===== src/rtl/cla_pkg.sv =====
// cla_pkg: shared group width and generate/propagate pair type for the lookahead adder
package cla_pkg;
  localparam int GROUP_W = 4;
  typedef struct packed {
    logic g;
    logic p;
  } gp_t;
endpackage


===== src/rtl/cla4.sv =====
// cla4: 4-bit lookahead block producing sum bits and group generate/propagate
module cla4 (
  input  logic [3:0] a,
  input  logic [3:0] b,
  input  logic       ci,
  output logic [3:0] s,
  output logic       G,
  output logic       P
);
  logic [3:0] g;
  logic [3:0] p;
  logic [3:0] c;
  assign g = a & b;
  assign p = a ^ b;
  assign c[0] = ci;
  assign c[1] = g[0] | (p[0] & ci);
  assign c[2] = g[1] | (p[1] & g[0]) | (p[1] & p[0] & ci);
  assign c[3] = g[2] | (p[2] & g[1]) | (p[2] & p[1] & g[0]) | (p[2] & p[1] & p[0] & ci);
  assign s = p ^ c;
  assign G = g[3] | (p[3] & g[2]) | (p[3] & p[2] & g[1]) | (p[3] & p[2] & p[1] & g[0]);
  assign P = &p;
endmodule


===== src/rtl/cl_adder.sv =====
// cl_adder: registered WIDTH-bit carry-lookahead adder built from 4-bit lookahead groups
module cl_adder
  import cla_pkg::*;
#(
  parameter int WIDTH = 8
) (
  input  logic             clk,
  input  logic             rst,
  input  logic [WIDTH-1:0] a,
  input  logic [WIDTH-1:0] b,
  input  logic             cin,
  output logic [WIDTH-1:0] sum,
  output logic             cout
);
  localparam int NG = WIDTH / GROUP_W;
  gp_t              gp [NG];
  logic [NG:0]      gc;
  logic [WIDTH-1:0] s;
  logic             acc;
  logic             term;
  for (genvar i = 0; i < NG; i++) begin : grp
    logic gi;
    logic pi;
    cla4 u_cla4 (
      .a (a[i*GROUP_W +: GROUP_W]),
      .b (b[i*GROUP_W +: GROUP_W]),
      .ci(gc[i]),
      .s (s[i*GROUP_W +: GROUP_W]),
      .G (gi),
      .P (pi)
    );
    assign gp[i] = '{g: gi, p: pi};
  end
  // group carries as flat sum-of-products over lower G/P terms and cin, never chained through gc
  always_comb begin
    gc = '0;
    acc = 1'b0;
    term = 1'b0;
    for (int k = 0; k <= NG; k++) begin
      acc = cin;
      for (int j = 0; j < k; j++) acc = acc & gp[j].p;
      for (int j = 0; j < k; j++) begin
        term = gp[j].g;
        for (int m = j + 1; m < k; m++) term = term & gp[m].p;
        acc = acc | term;
      end
      gc[k] = acc;
    end
  end
  // capture the combinational result every cycle; reset wins over new operands
  always_ff @(posedge clk) begin
    if (rst) {cout, sum} <= '0;
    else {cout, sum} <= {gc[NG], s};
  end
endmodule


===== config.mk =====
export PLATFORM = ihp-sg13g2
export DESIGN_NAME = cl_adder
export DESIGN_NICKNAME = d
export VERILOG_FILES = /design/src/rtl/cla_pkg.sv /design/src/rtl/cla4.sv /design/src/rtl/cl_adder.sv
export SDC_FILE = /design/constraint.sdc
export NUM_CORES = 1
export LEC_CHECK = 0
export BUFFER_PORTS_ARGS = -buffer_cell sg13g2_buf_1
export CAP_MARGIN = 0
export CORE_AREA = 24 24 87 90
export DETAILED_ROUTE_END_ITERATION = 10
export DIE_AREA = 0 0 111 114
export PLACE_DENSITY = 0.63
export SLEW_MARGIN = 20
export SYNTH_ARGS = -nofsm -noshare
export SYNTH_HDL_FRONTEND = slang
export SYNTH_SLANG_ARGS = --single-unit

===== constraint.sdc =====
create_clock -name clk -period 2.1 [get_ports clk]
set_clock_uncertainty 0.1 [all_clocks]
set_input_delay 0.63 -clock clk [delete_from_list [all_inputs] [get_ports clk]]
set_output_delay 0.63 -clock clk [all_outputs]
set_load 0.02 [all_outputs]

==> results of run 1 <==
## layout make-up
| class | instances | area (µm²) | share of cell area [%] |
|---|---|---|---|
| Tie cell | 9 | 65.32 | 4.406 |
| Sequential cell | 9 | 440.9 | 29.74 |
| Timing Repair Buffer | 28 | 203.2 | 13.71 |
| Clock buffer | 3 | 27.22 | 1.836 |
| Multi-Input combinational cell | 69 | 713.1 | 48.10 |
| Clock inverter | 1 | 5.443 | 0.3672 |
| Inverter | 5 | 27.22 | 1.836 |
## worst min path at each step
stage,from,endpoint,depth (start not counted)
after floorplan,b[7],cout,2
after global placement,a[0],sum[0],3
after detailed placement,a[0],sum[0],3
after CTS,a[0],sum[0],3
after global routing,a[0],sum[0],3
final,a[0],sum[0],3
## sequential cells by signal, indices dropped and copies added (netlist names)
signal / flops
cout: 1
sum: 8
## power breakdown
| group | switching, mW | internal [mW] | total, mW |
|---|---|---|---|
| logic | 0.0600 | 0.0394 | 0.0994 |
| registers | 0.00254 | 0.256 | 0.258 |
| clock network | 0.0371 | 0.0298 | 0.0670 |
| total | 0.0996 | 0.325 | 0.425 |
## Yosys cell counts (all sizes together) (2+ instances only)
cell type  instances  area (µm²)
nor2              13       94.35
dfrbpq             9       440.9
o21ai              9       81.65
xnor2              9       130.6
a21oi              5       56.25
inv                5       27.22
nand2              5       36.29
or2                5       45.36
nand3              4       36.29
xor2               4       58.06
nor4               3       32.66
a21o               2       25.40
a22oi              2       21.70
buf                2       21.77
## metal layers
layer	vias up	GRT usage [%]
Metal5	-	0
Metal4	0	0
Metal3	5	3.836
Metal2	267	7.675
Metal1	365	-
## cell families (layout without fill, tap and decap cells)
| family | count (synthesis) | count (layout) | share of synthesized area [%] |
|---|---|---|---|
| and+or+nand+nor | 37 | 37 | 26.84 |
| xor gates and xnor gates | 13 | 13 | 15.59 |
| DFF | 9 | 9 | 36.43 |
| buffers and inverters | 7 | 37 | 4.048 |
| other | 1 | 9 | 0.5997 |
| AOI/OAI and AO/OA | 19 | 19 | 16.49 |
## through the flow
step	hold WS, ns	power [mW]	area [µm²]	std cells
after floorplan	0.6414	0.3292	1268	94
after global placement	0.7495	0.3591	1450	120
after detailed placement	0.7443	0.3616	1450	120
after CTS	0.5732	0.4275	1482	124
after global routing	0.5890	0.4464	1482	124
final	0.5749	0.4247	1482	124
## worst min-delay path: stages
cell     delay, ns
buf_1         0.07
xnor2_1       0.08
nor2_1        0.03
==> flow_metrics.tcl, run 1 <==
set metrics [dict create \
    routedWlPerCell_um 19.09 \
    critPathBufInv 1 \
    io_buffers 27 \
    critPathKind "in -> reg" \
    syn_inst 86 \
    p_leak_nw 146.5 \
    min-delay-path-class "in -> reg" \
    cts_tree "done" \
    dr_wl_metal3_um 945 \
    root_buffer "buf_2" \
    worstPathRequired_ns 2.03 \
    yosysSeqAreaShare_pct 36.43 \
    core-area_um2 3803 \
    drt_first_pass_iters 4 \
    hold_viol 0 \
    worstPathArrival_ns 1.67 \
    slew_violations 0 \
    num-fill-cells 260 \
    fin_ws_ns 0.3614 \
    drt-initial-drc-count 27 \
    vias_per_cell 5.137 \
    start_util_pct 31.82 \
    dr.max_layer_used "Metal4" \
    wl_metal2_um 1408 \
    finalSetupTns_ns 0 \
    fmax_ghz 0.5752 \
    period_share_pct 82.79 \
    ir_worst_vdd_uv 725.3 \
    cp-startpoint "cin" \
    synth-warning-count 1 \
    wl_metal4_um 13 \
    cts_setup_buffers 0 \
    fp-row-count 16 \
    num_vias 637 \
    wl_um 2367 \
    tap_cells 0 \
    slew_headroom_pct 86.58 \
    drc 0 \
    ctsHoldBuffers 0 \
    diodes 0 \
    clockBufferDepth 2 \
    place_ws_ns 0.2053 \
    start_kind "primary input" \
    final_common_cell "buf_1" \
    hpwl_um 2030 \
    die_h_um 114 \
    syn_to_final_growth_pct 22.49 \
    ys_ff_latch 9 \
    grt_setup_unrepaired "false" \
    crit_top_cell "o21ai_1" \
    grt_pass1_vias 646 \
    overflow 0 \
    period_minus_slack_ns 1.739 \
    layout_common_cells "28 x buf_1, 13 x nor2_1" \
    netlist_area_um2 1210 \
    antenna_found_initial 0 \
    cts_resized 0 \
    cp-endpoint "sum[6]" \
    path_max_fanout 8 \
    crit_slowest_cell "a22oi_1" \
    syn_area_per_cell_um2 14.07 \
    synthFlopType "dfrbpq_1" \
    ant_nets 0 \
    grtUsageTotal_pct 2.744 \
    crit_family "compound AO/OA/AOI/OAI gates" \
    postLayoutCoreUtil_pct 38.98 \
    drive_gt1_share_pct 4.032 \
    cts_buffers 3 \
    drv_cap 0 \
    place_congestion 0.5128 \
    num_io_pins 28 \
    clock_sinks 9 \
    dieArea_um2 12650 \
    ys_types 25 \
    worstSetupEndpointType "flop" \
    run_status "finished, final reports clean" \
    power.density_nw_per_um2 286.5 \
    die_x_um 111 \
    slowest_delay_ns 0.30 \
    tightest_slew_ns 0.3365 \
    crit_chain "buf_1 > a21oi_2 > o21ai_1 > a22oi_1 > o21ai_1 > xnor2_1 > nor2_1" \
    drv_fanout 0 \
    crit_cells 7 \
    cts_max_level 1 \
    grt_max_degree 9 \
    path_clk_slew_ns 0.05 \
    grt_pass1_wl_um 3816 \
    setup_violations 0 \
    nNetsFinal 144 \
]
Power figures use the tool's default switching activity.
==> run 2, diff against run 1 <==
Settings changed: PLACE_DENSITY 0.63 to 0.65.
Clock period 2.1 ns to 1.45 ns, I/O delays scaled along.
==> flow_metrics.tcl, run 2 (synthesis gave the netlist of run 1 again) <==
set metrics [dict create \
    run_status "finished, final reports clean" \
    postLayoutCoreUtil_pct 43.85 \
    setup_violations 0 \
    grt_max_degree 9 \
    die_h_um 114 \
    ant_nets 0 \
    place_inst 140 \
    grtUsageTotal_pct 2.868 \
    p_leak_nw 137.5 \
    swShare_pct 22.72 \
    use_metal2_pct 8.253 \
    intPower_mw 0.4880 \
    ir_worst_vdd_uv 637.0 \
    period_minus_slack_ns 1.371 \
    cts_max_level 1 \
    drv_cap 0 \
    num-fill-cells 256 \
    p_total_mw 0.6316 \
    cts_resized 0 \
    path_max_fanout 8 \
    pwr-share-seq_pct 59.2 \
    place_congestion 0.5070 \
    diodes 0 \
    path_clk_slew_ns 0.05 \
    worstSetupEndpointType "flop" \
    min-delay-path-class "in -> reg" \
    grt_pass1_wl_um 4003 \
    start_kind "primary input" \
    syn_to_final_growth_pct 37.78 \
    ctsHoldBuffers 0 \
    num_io_pins 28 \
    cts_buffers 3 \
    hold_viol 0 \
    drv_fanout 0 \
    num_vias 683 \
    overflow 0 \
    grt-busiest-layer "Metal2" \
    die_x_um 111 \
    clockBufferDepth 2 \
    critPathKind "in -> reg" \
    period_share_pct 94.58 \
    largest_register_ffs 8 \
    grt_use_metal4_pct 0 \
    start_util_pct 31.82 \
    placed_cell_area_um2 1611 \
    cts_tree "done" \
    final_common_cell "buf_1" \
    dieArea_um2 12650 \
    final_area_um2 1667 \
    layout_common_cells "49 x buf_1, 13 x nor2_1" \
    drt_first_pass_iters 4 \
    clkPwrFrac_pct 14.6 \
    metal3_usage_pct 3.836 \
    power.density_nw_per_um2 378.8 \
    drt-initial-drc-count 44 \
    fmax_ghz 0.7292 \
    wl_um 2461 \
    pwr-share-comb_pct 26.3 \
    worstPathArrival_ns 1.30 \
    grt_pass1_vias 687 \
    tap_cells 0 \
    hpwl_um 2182 \
    drive_gt1_share_pct 4.762 \
    drc 0 \
    worstPathRequired_ns 1.38 \
    antenna_found_initial 0 \
    vias_per_cell 4.646 \
    cts_setup_buffers 0 \
    root_buffer "buf_2" \
    core-area_um2 3803 \
    tightest_slew_ns 0.1656 \
    fp-row-count 16 \
    io_buffers 27 \
    slew_violations 0 \
    switchingPower_mw 0.1435 \
    routedWlPerCell_um 16.74 \
    final_cells 147 \
    slew_headroom_pct 93.40 \
    clock_sinks 9 \
    nNetsFinal 167 \
]
## run 2: cell types whose count changed in the layout (fill, tap and decap cells not counted)
cell	previous run	this run
buf_1	28	49
buf_8	0	1
buf_2	3	4
## run 2: metrics by stage
step	setup TNS, ns	hold slack [ns]	worst slack (ns)
CTS	0	0.3940	0.05891
detailed placement	-0.3194	0.5623	-0.09716
global placement	-0.1908	0.5508	-0.06728
global route	-0.008069	0.4162	-0.007536
floorplan	0	0.4464	0.05558
finish	0	0.3934	0.07865
## run 2: worst paths after layout
| kind | start | endpoint | slack [ns] | depth (start not counted) |
|---|---|---|---|---|
| worst max-delay path | cin | sum[7] | 0.08 | 8 |
| worst min-delay path | b[7] | cout | 0.39 | 3 |
## run 2: cell type report
class / count / area, µm² / share of cell area (%)
clock inverters: 1 / 5.443 / 0.3264
repair buffers: 51 / 388.3 / 23.29
inverters: 5 / 27.22 / 1.632
tie cells: 9 / 65.32 / 3.917
flip-flops and latches: 9 / 440.9 / 26.44
multi-input cells: 69 / 713.1 / 42.76
clock buffers: 3 / 27.22 / 1.632
## run 2: critical path: stages
cell and delay [ns]:
buf_1 0.08, a21oi_2 0.07, o21ai_1 0.17, a22oi_1 0.15
buf_8 0.12, nor2_1 0.11, or3_1 0.13, a21oi_2 0.05
## run 2: power groups by stage
stage / sequential, mW / combinational [mW] / clock [mW]
floorplan: 0.397 / 0.0797 / 0
global placement: 0.378 / 0.160 / 0
detailed placement: 0.379 / 0.163 / 0
CTS: 0.374 / 0.164 / 0.0948
global route: 0.374 / 0.187 / 0.106
finish: 0.374 / 0.166 / 0.0920
## run 2: metal layers
| metal | routed length (µm) | share of wire, % |
|---|---|---|
| Metal5 | 0 | 0 |
| Metal4 | 13 | 0.53 |
| Metal3 | 887 | 36 |
| Metal2 | 1560 | 63 |
==> run 3, diff against run 2 <==
Settings changed: PLACE_DENSITY 0.65 to 0.63.
Clock period 1.45 ns to 1.76 ns, I/O delays scaled along.
==> flow_metrics.tcl, run 3 (synthesis gave the netlist of run 1 again) <==
set metrics [dict create \
    start_kind "primary input" \
    metal3_usage_pct 3.723 \
    overflow 0 \
    path_clk_slew_ns 0.05 \
    period_minus_slack_ns 1.500 \
    slew_headroom_pct 92.30 \
    io_buffers 27 \
    tightest_slew_ns 0.1932 \
    p_leak_nw 145.8 \
    drt-initial-drc-count 25 \
    layout_common_cells "30 x buf_1, 13 x nor2_1" \
    worstSetupEndpointType "flop" \
    place_ws_ns 0.1002 \
    num-fill-cells 259 \
    place_congestion 0.5138 \
    final_cells 127 \
    wl_metal4_um 0 \
    path_max_fanout 4 \
    grt_setup_unrepaired "false" \
    grtUsageTotal_pct 2.597 \
    die_x_um 111 \
    power.density_nw_per_um2 335.1 \
    cts_resized 0 \
    nNetsFinal 147 \
    syn_to_final_growth_pct 24.44 \
    grt-busiest-layer "Metal2" \
    p_total_mw 0.5046 \
    core-area_um2 3803 \
    grt_pass1_vias 615 \
    num_vias 619 \
    finalSetupTns_ns 0 \
    dr_wl_metal3_um 932 \
    dieArea_um2 12650 \
    clockBufferDepth 2 \
    cp-startpoint "b[3]" \
    cts_max_level 1 \
    final_common_cell "buf_1" \
    run_status "finished, final reports clean" \
    worstPathRequired_ns 1.69 \
    ir_worst_vdd_uv 924.0 \
    fin_ws_ns 0.2600 \
    cts_setup_buffers 0 \
    drv_fanout 0 \
    grt_max_degree 9 \
    ant_nets 0 \
    routedWlPerCell_um 18.13 \
    drv_cap 0 \
    ctsHoldBuffers 0 \
    wl_um 2303 \
    fp-row-count 16 \
    hold_viol 0 \
    root_buffer "buf_2" \
    place_inst 123 \
    grt_use_metal4_pct 0 \
    largest_register_ffs 8 \
    clock_sinks 9 \
    grt_pass1_wl_um 3585 \
    wl_metal2_um 1370 \
    period_share_pct 85.23 \
    start_util_pct 31.82 \
    hold_ws_ns 0.4814 \
    vias_per_cell 4.874 \
    use_metal2_pct 7.135 \
    placed_cell_area_um2 1473 \
    drt_first_pass_iters 4 \
    fmax_ghz 0.6666 \
    min-delay-path-class "in -> reg" \
    die_h_um 114 \
    num_io_pins 28 \
    setup_violations 0 \
    cts_buffers 3 \
    final_area_um2 1506 \
    min_from "a[0]" \
    critPathKind "in -> reg" \
    worstPathArrival_ns 1.43 \
    diodes 0 \
    antenna_found_initial 0 \
    hpwl_um 2091 \
    drive_gt1_share_pct 4.724 \
    cts_tree "done" \
    slew_violations 0 \
    postLayoutCoreUtil_pct 39.60 \
    tap_cells 0 \
    drc 0 \
]
==> run 3: path summary, 6_finish.rpt <==
path	slack (ns)	end	cells after the start
setup / recovery	0.26	cout	7
hold / removal	0.48	sum[0]	3
==> run 3: layer usage <==
layer,part of all wire [%],up-vias
Metal1,-,371
Metal5,0,-
Metal4,0,0
Metal2,59,248
Metal3,40,0
==> run 3: power breakdown <==
group          internal, mW  switching [mW]
combinational        0.0494          0.0713
clock                0.0354          0.0401
sequential            0.306         0.00268
==> run 3: final cells by class <==
cell class	instances	area, µm²	area share, %
inverters	5	27.22	1.807
flip-flops and latches	9	440.9	29.28
clock inverters	1	5.443	0.3614
repair buffers	31	226.8	15.06
tie cells	9	65.32	4.337
clock buffers	3	27.22	1.807
multi-input cells	69	713.1	47.35
==> run 3: worst max-delay path: stages <==
cell and delay (ns):
buf_1 0.08, xor2_1 0.15, and3_1 0.16, a221oi_1 0.09
o21ai_1 0.21, o21ai_1 0.12, a21oi_1 0.09
